File: src/rtl/core_boot_harness.sv
// core_boot_harness: bring-up controller for the single-cycle RISC-V core.
// Streams a program into instruction memory over a valid/ready port, holds the
// core in reset until the last word has landed, then runs the core under a
// cycle watchdog and reports pass / fail / timeout.
// Optional macro RETIRE_COUNT_EN adds the instret retired-instruction counter.
module core_boot_harness #(
  parameter int unsigned ADDR_W      = 10,
  parameter int unsigned MAX_CYCLES  = 1000,
  parameter logic [31:0] TOHOST_ADDR = 32'h0000_0FF0,
  parameter logic [31:0] HALT_INSTR  = 32'h0010_0073,
  parameter int unsigned CNT_W       = 32
) (
  input  logic              clk,
  input  logic              rst,
  input  logic              start,
  input  logic              ld_valid,
  input  logic [31:0]       ld_data,
  input  logic              ld_last,
  output logic              ld_ready,
  output logic              imem_we,
  output logic [ADDR_W-1:0] imem_waddr,
  output logic [31:0]       imem_wdata,
  output logic              core_rst,
  input  logic              ex_valid,
  input  logic [31:0]       ex_instr,
  input  logic              dmem_we,
  input  logic [31:0]       dmem_addr,
  input  logic [31:0]       dmem_wdata,
  output logic              done,
  output logic              pass,
  output logic              timeout,
  output logic [31:0]       result,
  output logic [CNT_W-1:0]  cycle_count,
  output logic [ADDR_W:0]   words_loaded
`ifdef RETIRE_COUNT_EN
  , output logic [CNT_W-1:0] instret
`endif
);

  typedef enum logic [2:0] {
    S_IDLE,
    S_LOAD,
    S_RELEASE,
    S_RUN,
    S_DONE
  } state_t;

  state_t state, state_nx;

  logic hs;
  logic mem_full;
  logic start_ok;
  logic hit_tohost;
  logic hit_halt;
  logic hit_limit;

  // The handshake that fills the last free word also closes the load.
  assign hs         = (state == S_LOAD) && ld_valid;
  assign mem_full   = &words_loaded[ADDR_W-1:0];
  assign start_ok   = start && ((state == S_IDLE) || (state == S_DONE));
  assign hit_tohost = dmem_we && (dmem_addr == TOHOST_ADDR);
  assign hit_halt   = ex_valid && (ex_instr == HALT_INSTR);
  assign hit_limit  = (cycle_count == CNT_W'(MAX_CYCLES - 1));

  // State register.
  always_ff @(posedge clk) begin
    if (rst) state <= S_IDLE;
    else     state <= state_nx;
  end

  // Next-state decode plus the state-derived handshake and core reset.
  always_comb begin
    state_nx = state;
    ld_ready = 1'b0;
    core_rst = 1'b1;
    case (state)
      S_IDLE:    if (start) state_nx = S_LOAD;
      S_LOAD: begin
        ld_ready = 1'b1;
        if (ld_valid && (ld_last || mem_full)) state_nx = S_RELEASE;
      end
      S_RELEASE: state_nx = S_RUN;
      S_RUN: begin
        core_rst = 1'b0;
        if (hit_tohost || hit_halt || hit_limit) state_nx = S_DONE;
      end
      S_DONE:    if (start) state_nx = S_LOAD;
      default:   state_nx = S_IDLE;
    endcase
  end

  // Load datapath, run counters and sticky result flags.
  always_ff @(posedge clk) begin
    if (rst) begin
      imem_we      <= 1'b0;
      imem_waddr   <= '0;
      imem_wdata   <= '0;
      done         <= 1'b0;
      pass         <= 1'b0;
      timeout      <= 1'b0;
      result       <= '0;
      cycle_count  <= '0;
      words_loaded <= '0;
    end else begin
      imem_we <= 1'b0;
      if (start_ok) begin
        done         <= 1'b0;
        pass         <= 1'b0;
        timeout      <= 1'b0;
        result       <= '0;
        cycle_count  <= '0;
        words_loaded <= '0;
        imem_waddr   <= '0;
      end
      if (hs) begin
        imem_we      <= 1'b1;
        imem_waddr   <= words_loaded[ADDR_W-1:0];
        imem_wdata   <= ld_data;
        words_loaded <= words_loaded + 1'b1;
      end
      // The terminating cycle does not advance cycle_count, so a timeout
      // reports MAX_CYCLES-1 after exactly MAX_CYCLES run cycles.
      if (state == S_RUN) begin
        if (hit_tohost) begin
          done    <= 1'b1;
          result  <= dmem_wdata;
          pass    <= (dmem_wdata == 32'd1);
          timeout <= 1'b0;
        end else if (hit_halt) begin
          done    <= 1'b1;
          result  <= '0;
          pass    <= 1'b1;
          timeout <= 1'b0;
        end else if (hit_limit) begin
          done    <= 1'b1;
          result  <= '0;
          pass    <= 1'b0;
          timeout <= 1'b1;
        end else if (cycle_count != '1) begin
          cycle_count <= cycle_count + 1'b1;
        end
      end
    end
  end

`ifdef RETIRE_COUNT_EN
  // Retired-instruction counter; counts the halting instruction too.
  always_ff @(posedge clk) begin
    if (rst || start_ok)                                     instret <= '0;
    else if ((state == S_RUN) && ex_valid && (instret != '1)) instret <= instret + 1'b1;
  end
`endif

endmodule

File: config.mk
export PLATFORM = asap7
export DESIGN_NAME = core_boot_harness
export DESIGN_NICKNAME = d
export VERILOG_FILES = /design/src/rtl/core_boot_harness.sv
export SDC_FILE = /design/constraint.sdc
export NUM_CORES = 1
export LEC_CHECK = 0
export BUFFER_PORTS_ARGS = -buffer_cell BUFx2_ASAP7_75t_R
export CAP_MARGIN = 40
export CORE_AREA = 3 3 17.9 18.1
export CORNER = TC
export CTS_CLUSTER_DIAMETER = 5
export DETAILED_ROUTE_END_ITERATION = 8
export DIE_AREA = 0 0 20.9 21.1
export PLACE_DENSITY = 0.79
export SKIP_LAST_GASP = 1
export SLEW_MARGIN = 20
export SYNTH_ARGS = -nofsm -noshare
export SYNTH_HDL_FRONTEND = slang
export SYNTH_SLANG_ARGS = --single-unit
File: constraint.sdc
# times in ps, capacitances in fF
create_clock -name clk -period 314 [get_ports clk]
set_input_delay 47.1 -clock clk [delete_from_list [all_inputs] [get_ports clk]]
set_output_delay 47.1 -clock clk [all_outputs]
set_load 2 [all_outputs]
== After elaboration in Yosys (flattened, before gate mapping) ==
Cells that the tools add are included.

* Logic and storage cells: 75
* Output and inout bits: 123
* Bits in registers: 124
* Input bits: 135

* Multiplexer cells: 37
* $add $sub $neg: 2
* Reductions and logical operators: 14
* Eq/ne operators: 12

{| class="wikitable"
|+ Operator list
! kind !! count
|-
| two-way mux 32 bit || 11
|-
| adder 32 x 1 -> 32 bit, second input constant || 1
|-
| equality test 32 x 1 -> 1 bit, second input constant || 1
|-
| equality test 32 x 10 -> 1 bit, second input constant || 1
|-
| equality test 32 x 12 -> 1 bit, second input constant || 1
|-
| equality test 32 x 21 -> 1 bit, second input constant || 1
|-
| inequality test 32 bit, second input constant || 1
|-
| two-way mux 11 bit || 2
|-
| two-way mux 10 bit || 2
|-
| two-way mux 1 bit || 18
|-
| one-hot mux 3 bit (4 select lines) || 1
|-
| adder 11 x 1 -> 11 bit, second input constant || 1
|-
| AND reduction 10 bit || 1
|-
| two-way mux 3 bit || 3
|-
| equality test 3 x 2 -> 1 bit, second input constant || 2
|-
| logical AND 1 bit || 5
|-
| logical OR 1 bit || 4
|-
| inequality test 2 x 1 -> 1 bit, second input constant || 2
|-
| equality test 3 x 1 -> 1 bit, second input constant || 1
|-
| equality test 3 bit, second input constant || 1
|-
| zero test 3 bit || 1
|-
| AND reduction 3 bit || 1
|-
| inequality test 2 bit, second input constant || 1
|-
| nonzero test 2 bit || 1
|-
| OR reduction 2 bit || 1
|}

== Longest topological paths before layout ==
Gate-level depths: netlist of the first run.

* Depth in word-level cells: 9
* Depth in mapped cells: 10
* Depth with buffers taken out: 7

== Worst setup path before layout of the first run ==
Ideal clock, no wire load.

* Path type: flip-flop to flip-flop
* From: reg cycle_count[21]
* To: reg cycle_count[29]
* Arrival: 329.1 ps
* Required time: 292.5 ps
* Setup slack: -36.6 ps
* Stages on the path, launching flop included: 10
* Path buffers: 2
* Clock period less this slack: 350.6 ps
* Cells stage by stage: DFFHQNx1 OR5x1 OR3x1 OR3x1 OR2x2 AND3x2 BUFx6f BUFx12f OR3x1 AOI21x1

* Cells in the longest elaborated chain, start to end: 6

{| class="wikitable"
|+ RTL lines
! what !! RTL line !! RTL
|-
| start: declaration || 33 || <nowiki>output logic [CNT_W-1:0] cycle_count,</nowiki>
|-
| start signal: assignment || 140 || <nowiki>cycle_count <= cycle_count + 1'b1;</nowiki>
|-
| adder 32 x 1 -> 32 bit or inequality test 32 bit (tied branches) || 140, 139 ||
|-
| two-way mux 32 bit || 139 || <nowiki>end else if (cycle_count != '1) begin</nowiki>
|-
| two-way mux 32 bit * || 134 || <nowiki>end else if (hit_limit) begin</nowiki>
|-
| two-way mux 32 bit * || 129 || <nowiki>end else if (hit_halt) begin</nowiki>
|-
| two-way mux 32 bit * || 124 || <nowiki>if (hit_tohost) begin</nowiki>
|-
| two-way mux 32 bit * || 123 || <nowiki>if (state == S_RUN) begin</nowiki>
|}

Every way passes the cells marked *; elsewhere a longest branch is shown, timed or not.
A chain may end at the register's enable or synchronous reset.

== Worst setup path in the final report of the first run ==
* From: reg cycle_count[4]
* To: reg cycle_count[29]

Same word-level chain as after synthesis.

==> results.ini, run 1 <==
[sta]
setup_viol=65
relSlewSlack_pct=47.27
worstMarginPinSlew_ps=168.7
finalMaxSlewViolations=0
hold_viol=0
fin_crit_sh_pct=110.1
rsz0062_at_grt=yes
fin_ws_ps=-31.78
max_freq_ghz=2.892
post-route-min-period_ps=345.8
fin_tns_setup_ps=-989.5
finClkSkew_ps=5.282

[flow_run]
drv_cap=0

[routing]
postRouteAntennaNets=0
remaining_drc_errors=0
drt_iter0_markers=243
num_vias=9526
wl_um=3317
vias_per_cell=7.041
wl_per_cell_um=2.452
drtPass1Iterations=6

[synthesis]
yosys_warnings=1
yosysSeqAreaShare_pct=37.09
ys_top_cells_by_area=DFFHQNx1 37%, OR3x1 7.3%, AO21x1 6.6%, INVx1 6.5%, OA211x2 5.4%
postSynth.asyncResetShare_pct=0
synthFlopType=DFFHQNx1
ys_ff_latch=124
syn_area_per_cell_um2=0.1179
synth_most_common_cell=INVx1
yosys.area.top_type=DFFHQNx1
synth_common_cells=144 x INVx1, 124 x DFFHQNx1, 81 x OR3x1
syn-num-nets=962
synth_top_area_share_pct=37.09
syn_area_um2=97.50
yosysUniqueCellTypes=36
synthCells=827

[floorplan]
core_um2=220.5
row_count=55
initial_core_util_pct=44.21
die_area_um2=441.0
die_w_um=20.90
io_pins=258
fp.dieH_um=21.10

[cts]
clock_path_buffers=2
h-tree-depth=4
cts_tree=done
clk_latency_ps=84
path_clk_slew_ps=16
cts_buffers=17
cts_sinks=124
cts_root_buffer=BUFx4

[global_route]
track_usage_pct=8.651
use_m3_pct=16.47
grt_max_degree=47
grt.busiest_layer=M3
grt_overflow=0
grt_use_m2_pct=15.51
first_global_vias=8991
grt_pass1_wl_um=4826
m4_usage_pct=3.745

[power]
p_leak_nw=152.6
vdd_ir_drop_max_mv=3.630
pwr_density_cell_nw_per_um2=9249
combPwrFrac_pct=18.5
p_sw_mw=0.3417
power.share.clock_pct=42.4
switching_share_pct=26.51
pwr-share-seq_pct=39.1
p_int_mw=0.9473

[placed_design]
place.gp.congestion=0.5509
io_buffers=257
hpwl_um=2488

[setup_path]
critPathCaptureType=register
rrSetupSlack_ps=-32
r2r_end=cycle_count[29]
crit_fanout=4
cp-start-kind=register
cp-startpoint=cycle_count[4]
critPathKind=reg2reg
ff2ff_path_depth=8
worstReg2RegStart=cycle_count[4]
required_ps=381
arrival_ps=412

[final_layout]
area_delta_synth_final_pct=42.96
utilization_pct=63.21
num_antenna_cells=0
num-fill-cells=1100
drive_gt1_share_pct=47.47
fin_nets=1365

[hold_path]
hp-start=dmem_wdata[21]
holdPathEnd=result[21]
whs_path_depth=4
hold_path_class=in2reg

[run_status]
status=finished, violations left
violations=setup timing

## worst max-delay path by stage
stage / to / cells past startpoint
after floorplan: cycle_count[29] / 10
after global placement: cycle_count[12] / 9
after detailed placement: cycle_count[4] / 9
after CTS: cycle_count[29] / 8
after global routing: cycle_count[29] / 8
final: cycle_count[29] / 8
## stage by stage
stage | cell area, um^2 | power [mW] | cells | hold WS (ps) | setup slack [ps]
final | 139.4 | 1.289 | 1353 | 5.368 | -31.78
after detailed placement | 123.3 | 0.7276 | 1223 | 65.73 | -27.40
after CTS | 138.0 | 1.288 | 1344 | 2.922 | -24.39
after global routing | 139.4 | 1.318 | 1353 | 1.019 | -36.20
after global placement | 123.3 | 0.7259 | 1223 | 65.03 | -25.97
after floorplan | 98.07 | 0.6596 | 827 | 56.39 | -35.77
## timing repair
item | in CTS | in global routing
hold endpoints to repair | 64 | 0
setup buffers | 17 | 10
pin swaps | 53 | 57
setup endpoints to repair | 65 | 69
gates cloned | 9 | 0
hold buffers | 64 | 0
gates resized for setup | 35 | 11
## final cells by class
type | instances | area [um^2] | area share [%]
Clock buffer | 22 | 4.768 | 3.420
Clock inverter | 10 | 1.064 | 0.7636
Inverter | 144 | 6.415 | 4.603
Multi-Input combinational cell | 501 | 52.18 | 37.44
Sequential cell | 124 | 36.16 | 25.94
Tap cell | 110 | 3.208 | 2.301
Timing Repair Buffer | 442 | 35.59 | 25.53
## power by group through the flow
stage	clock (mW)	combinational, mW	sequential (mW)
2_1_floorplan	0	0.141	0.519
3_3_place_gp	0	0.207	0.519
3_5_place_dp	0	0.209	0.519
4_1_cts	0.549	0.234	0.504
5_1_grt	0.565	0.248	0.504
6_report	0.547	0.238	0.504
## metal layers
metal	wire (um)	up-vias
M7	2	-
M6	0	8
M5	421	10
M4	387	228
M3	1537	774
M2	967	4848
M1	-	3658
## flip-flops by register name (all words and copies together), names as in the netlist
name / count
imem_waddr: 10
timeout: 1
words_loaded: 11
cycle_count: 32
done: 1
pass: 1
state: 3
imem_wdata: 32
imem_we: 1
result: 32
## placed cells by master, fill, tap and decap left out, types with 8 or more instances in the layout
cell type,count
OA211x2,45
OA21x2,22
NOR2x1,34
AND4x1,13
NAND2x1,48
INVx1,136
OR3x1,81
OR5x1,12
BUFx3,96
DFFHQNx1,124
BUFx2,320
AO21x1,73
BUFx10,18
INVx2,8
AND3x1,28
AOI21x1,42
OAI21x1,11
BUFx6f,24
OR2x2,10
OR4x1,23
AO221x1,9
## worst max-delay path, cell delays in order, from the launching register on
cell	delay, ps
DFFHQNx1	54
OR5x1	53
OR4x1	48
BUFx3	25
OR3x1	42
OR3x1	39
AO21x1	24
OR3x1	31
AOI21x1	12
## logic make-up after synthesis
group | share of synthesized area [%]
AND/OR/NAND/NOR | 27.47
AO/OA/AOI/OAI | 23.61
buffers and inverters | 11.50
flip-flops | 37.09
XOR/XNOR | 0.3290
No activity file was read; power rests on OpenSTA's default activity.
==> run 2, diff against run 1 <==
Settings changed: PLACE_DENSITY 0.79 to 0.76.
Clock period 314 ps to 360 ps, I/O delays scaled along.
==> results.ini, run 2 (synthesis results as in run 1) <==
[routing]
num_vias=8933
wl_per_cell_um=2.423
drtPass1Iterations=4
drt_iter0_markers=211
remaining_drc_errors=0
postRouteAntennaNets=0
wl_um=3111
vias_per_cell=6.957

[global_route]
grt.busiest_layer=M2
grt_pass1_wl_um=4620
grt_overflow=0
track_usage_pct=8.219
grt_use_m2_pct=15.67
first_global_vias=8342
m4_usage_pct=7.410
use_m3_pct=14.59
grt_max_degree=55

[sta]
fin_ws_ps=9.967
fin_tns_setup_ps=0
hold_viol=0
rsz0062_at_grt=no
post-route-min-period_ps=350.0
finClkSkew_ps=5.848
max_freq_ghz=2.857
relSlewSlack_pct=39.74
worstMarginPinSlew_ps=192.8
setup_viol=0
fin_crit_sh_pct=97.23
finalMaxSlewViolations=0

[cts]
cts_sinks=124
h-tree-depth=4
cts_buffers=17
cts_root_buffer=BUFx4
clk_latency_ps=85
clock_path_buffers=2
cts_tree=done
path_clk_slew_ps=16

[power]
vdd_ir_drop_max_mv=3.151
p_leak_nw=136.1
pwr_density_cell_nw_per_um2=9044

[final_layout]
top_regs=cycle_count: 32 flops, imem_wdata: 32 flops, result: 32 flops
num_antenna_cells=0
final_common_cell=BUFx2
num-fill-cells=1133
fin_nets=1296
final_cell_mix=321 x BUFx2, 143 x INVx1, 124 x DFFHQNx1
area_delta_synth_final_pct=34.84
drive_gt1_share_pct=42.76
fin_cells=1284

[placed_design]
dp.cells=1185
place.gp.congestion=0.5918
io_buffers=257
hpwl_um=2437
pre_cts_ws_ps=5.652

[setup_path]
critPathKind=reg2reg
cp-start-kind=register
required_ps=427
crit_fanout=6
critPathCaptureType=register
arrival_ps=417

[floorplan]
core_um2=220.5
fp.dieH_um=21.10
die_w_um=20.90
io_pins=258
row_count=55
die_area_um2=441.0
initial_core_util_pct=44.21

[hold_path]
hold_path_class=in2reg

[flow_run]
drv_cap=0

[run_status]
status=finished, final reports clean

[run 2: cell types whose count changed in the layout (fill, tap and decap cells not counted), sizes merged]
cell / previous run / this run
OR3: 83 / 82
INV: 153 / 151
AND3: 33 / 32
BUF: 464 / 399
[run 2: final timing paths]
kind / depth (start not counted) / end / slack (ps) / from
worst max-delay path: 8 / cycle_count[29] / 10 / cycle_count[0]
worst min-delay path: 2 / imem_we / 7 / ld_valid
worst max register to register: 8 / cycle_count[29] / 10 / cycle_count[0]
worst min register to register: 2 / result[17] / 66 / result[17]
[run 2: final cells by class]
cell class | instances | area [um^2] | area share (%)
repair buffers | 375 | 28.59 | 21.75
multi-input cells | 499 | 50.23 | 38.21
well taps | 110 | 3.208 | 2.440
clock inverters | 8 | 1.094 | 0.8318
clock buffers | 24 | 5.876 | 4.469
flip-flops and latches | 124 | 36.16 | 27.50
inverters | 144 | 6.313 | 4.802
[run 2: what timing repair did]
| action | in CTS | in global routing |
|---|---|---|
| resized for setup | 0 | 2 |
| hold buffers | 65 | 0 |
| endpoints found under the hold margin | 65 | 0 |
| endpoints found under the setup margin | 0 | 39 |
| setup buffers | 0 | 2 |
[run 2: through the flow]
stage / total power [mW] / utilization (%) / hold WS (ps) / instance area, um^2
finish: 1.189 / 59.62 / 6.638 / 131.5
global route: 1.215 / 59.62 / 2.001 / 131.5
CTS: 1.193 / 59.49 / 4.026 / 131.2
detailed placement: 0.6279 / 54.18 / 65.41 / 119.5
global placement: 0.6268 / 54.18 / 65.02 / 119.5
floorplan: 0.5735 / - / 63.29 / 97.50
[run 2: metal layers]
layer | vias to the layer above | routed length (um)
M7 | - | 0
M1 | 3516 | -
M6 | 0 | 0
M3 | 691 | 1308
M2 | 4589 | 1010
M4 | 133 | 632
M5 | 4 | 159
[run 2: power breakdown]
part,internal [mW],switching [mW],total [mW]
Combinational,0.0871,0.100,0.188
Sequential,0.434,0.00539,0.440
Clock,0.364,0.198,0.562
[run 2: worst max-delay path, cell delays in order (launching register included)]
cell and delay, ps:
DFFHQNx1 68, OR3x1 45, OR4x1 46, BUFx3 26, OR3x1 42, OR3x1 38, AO21x1 22, OR3x1 32
AOI21x1 12
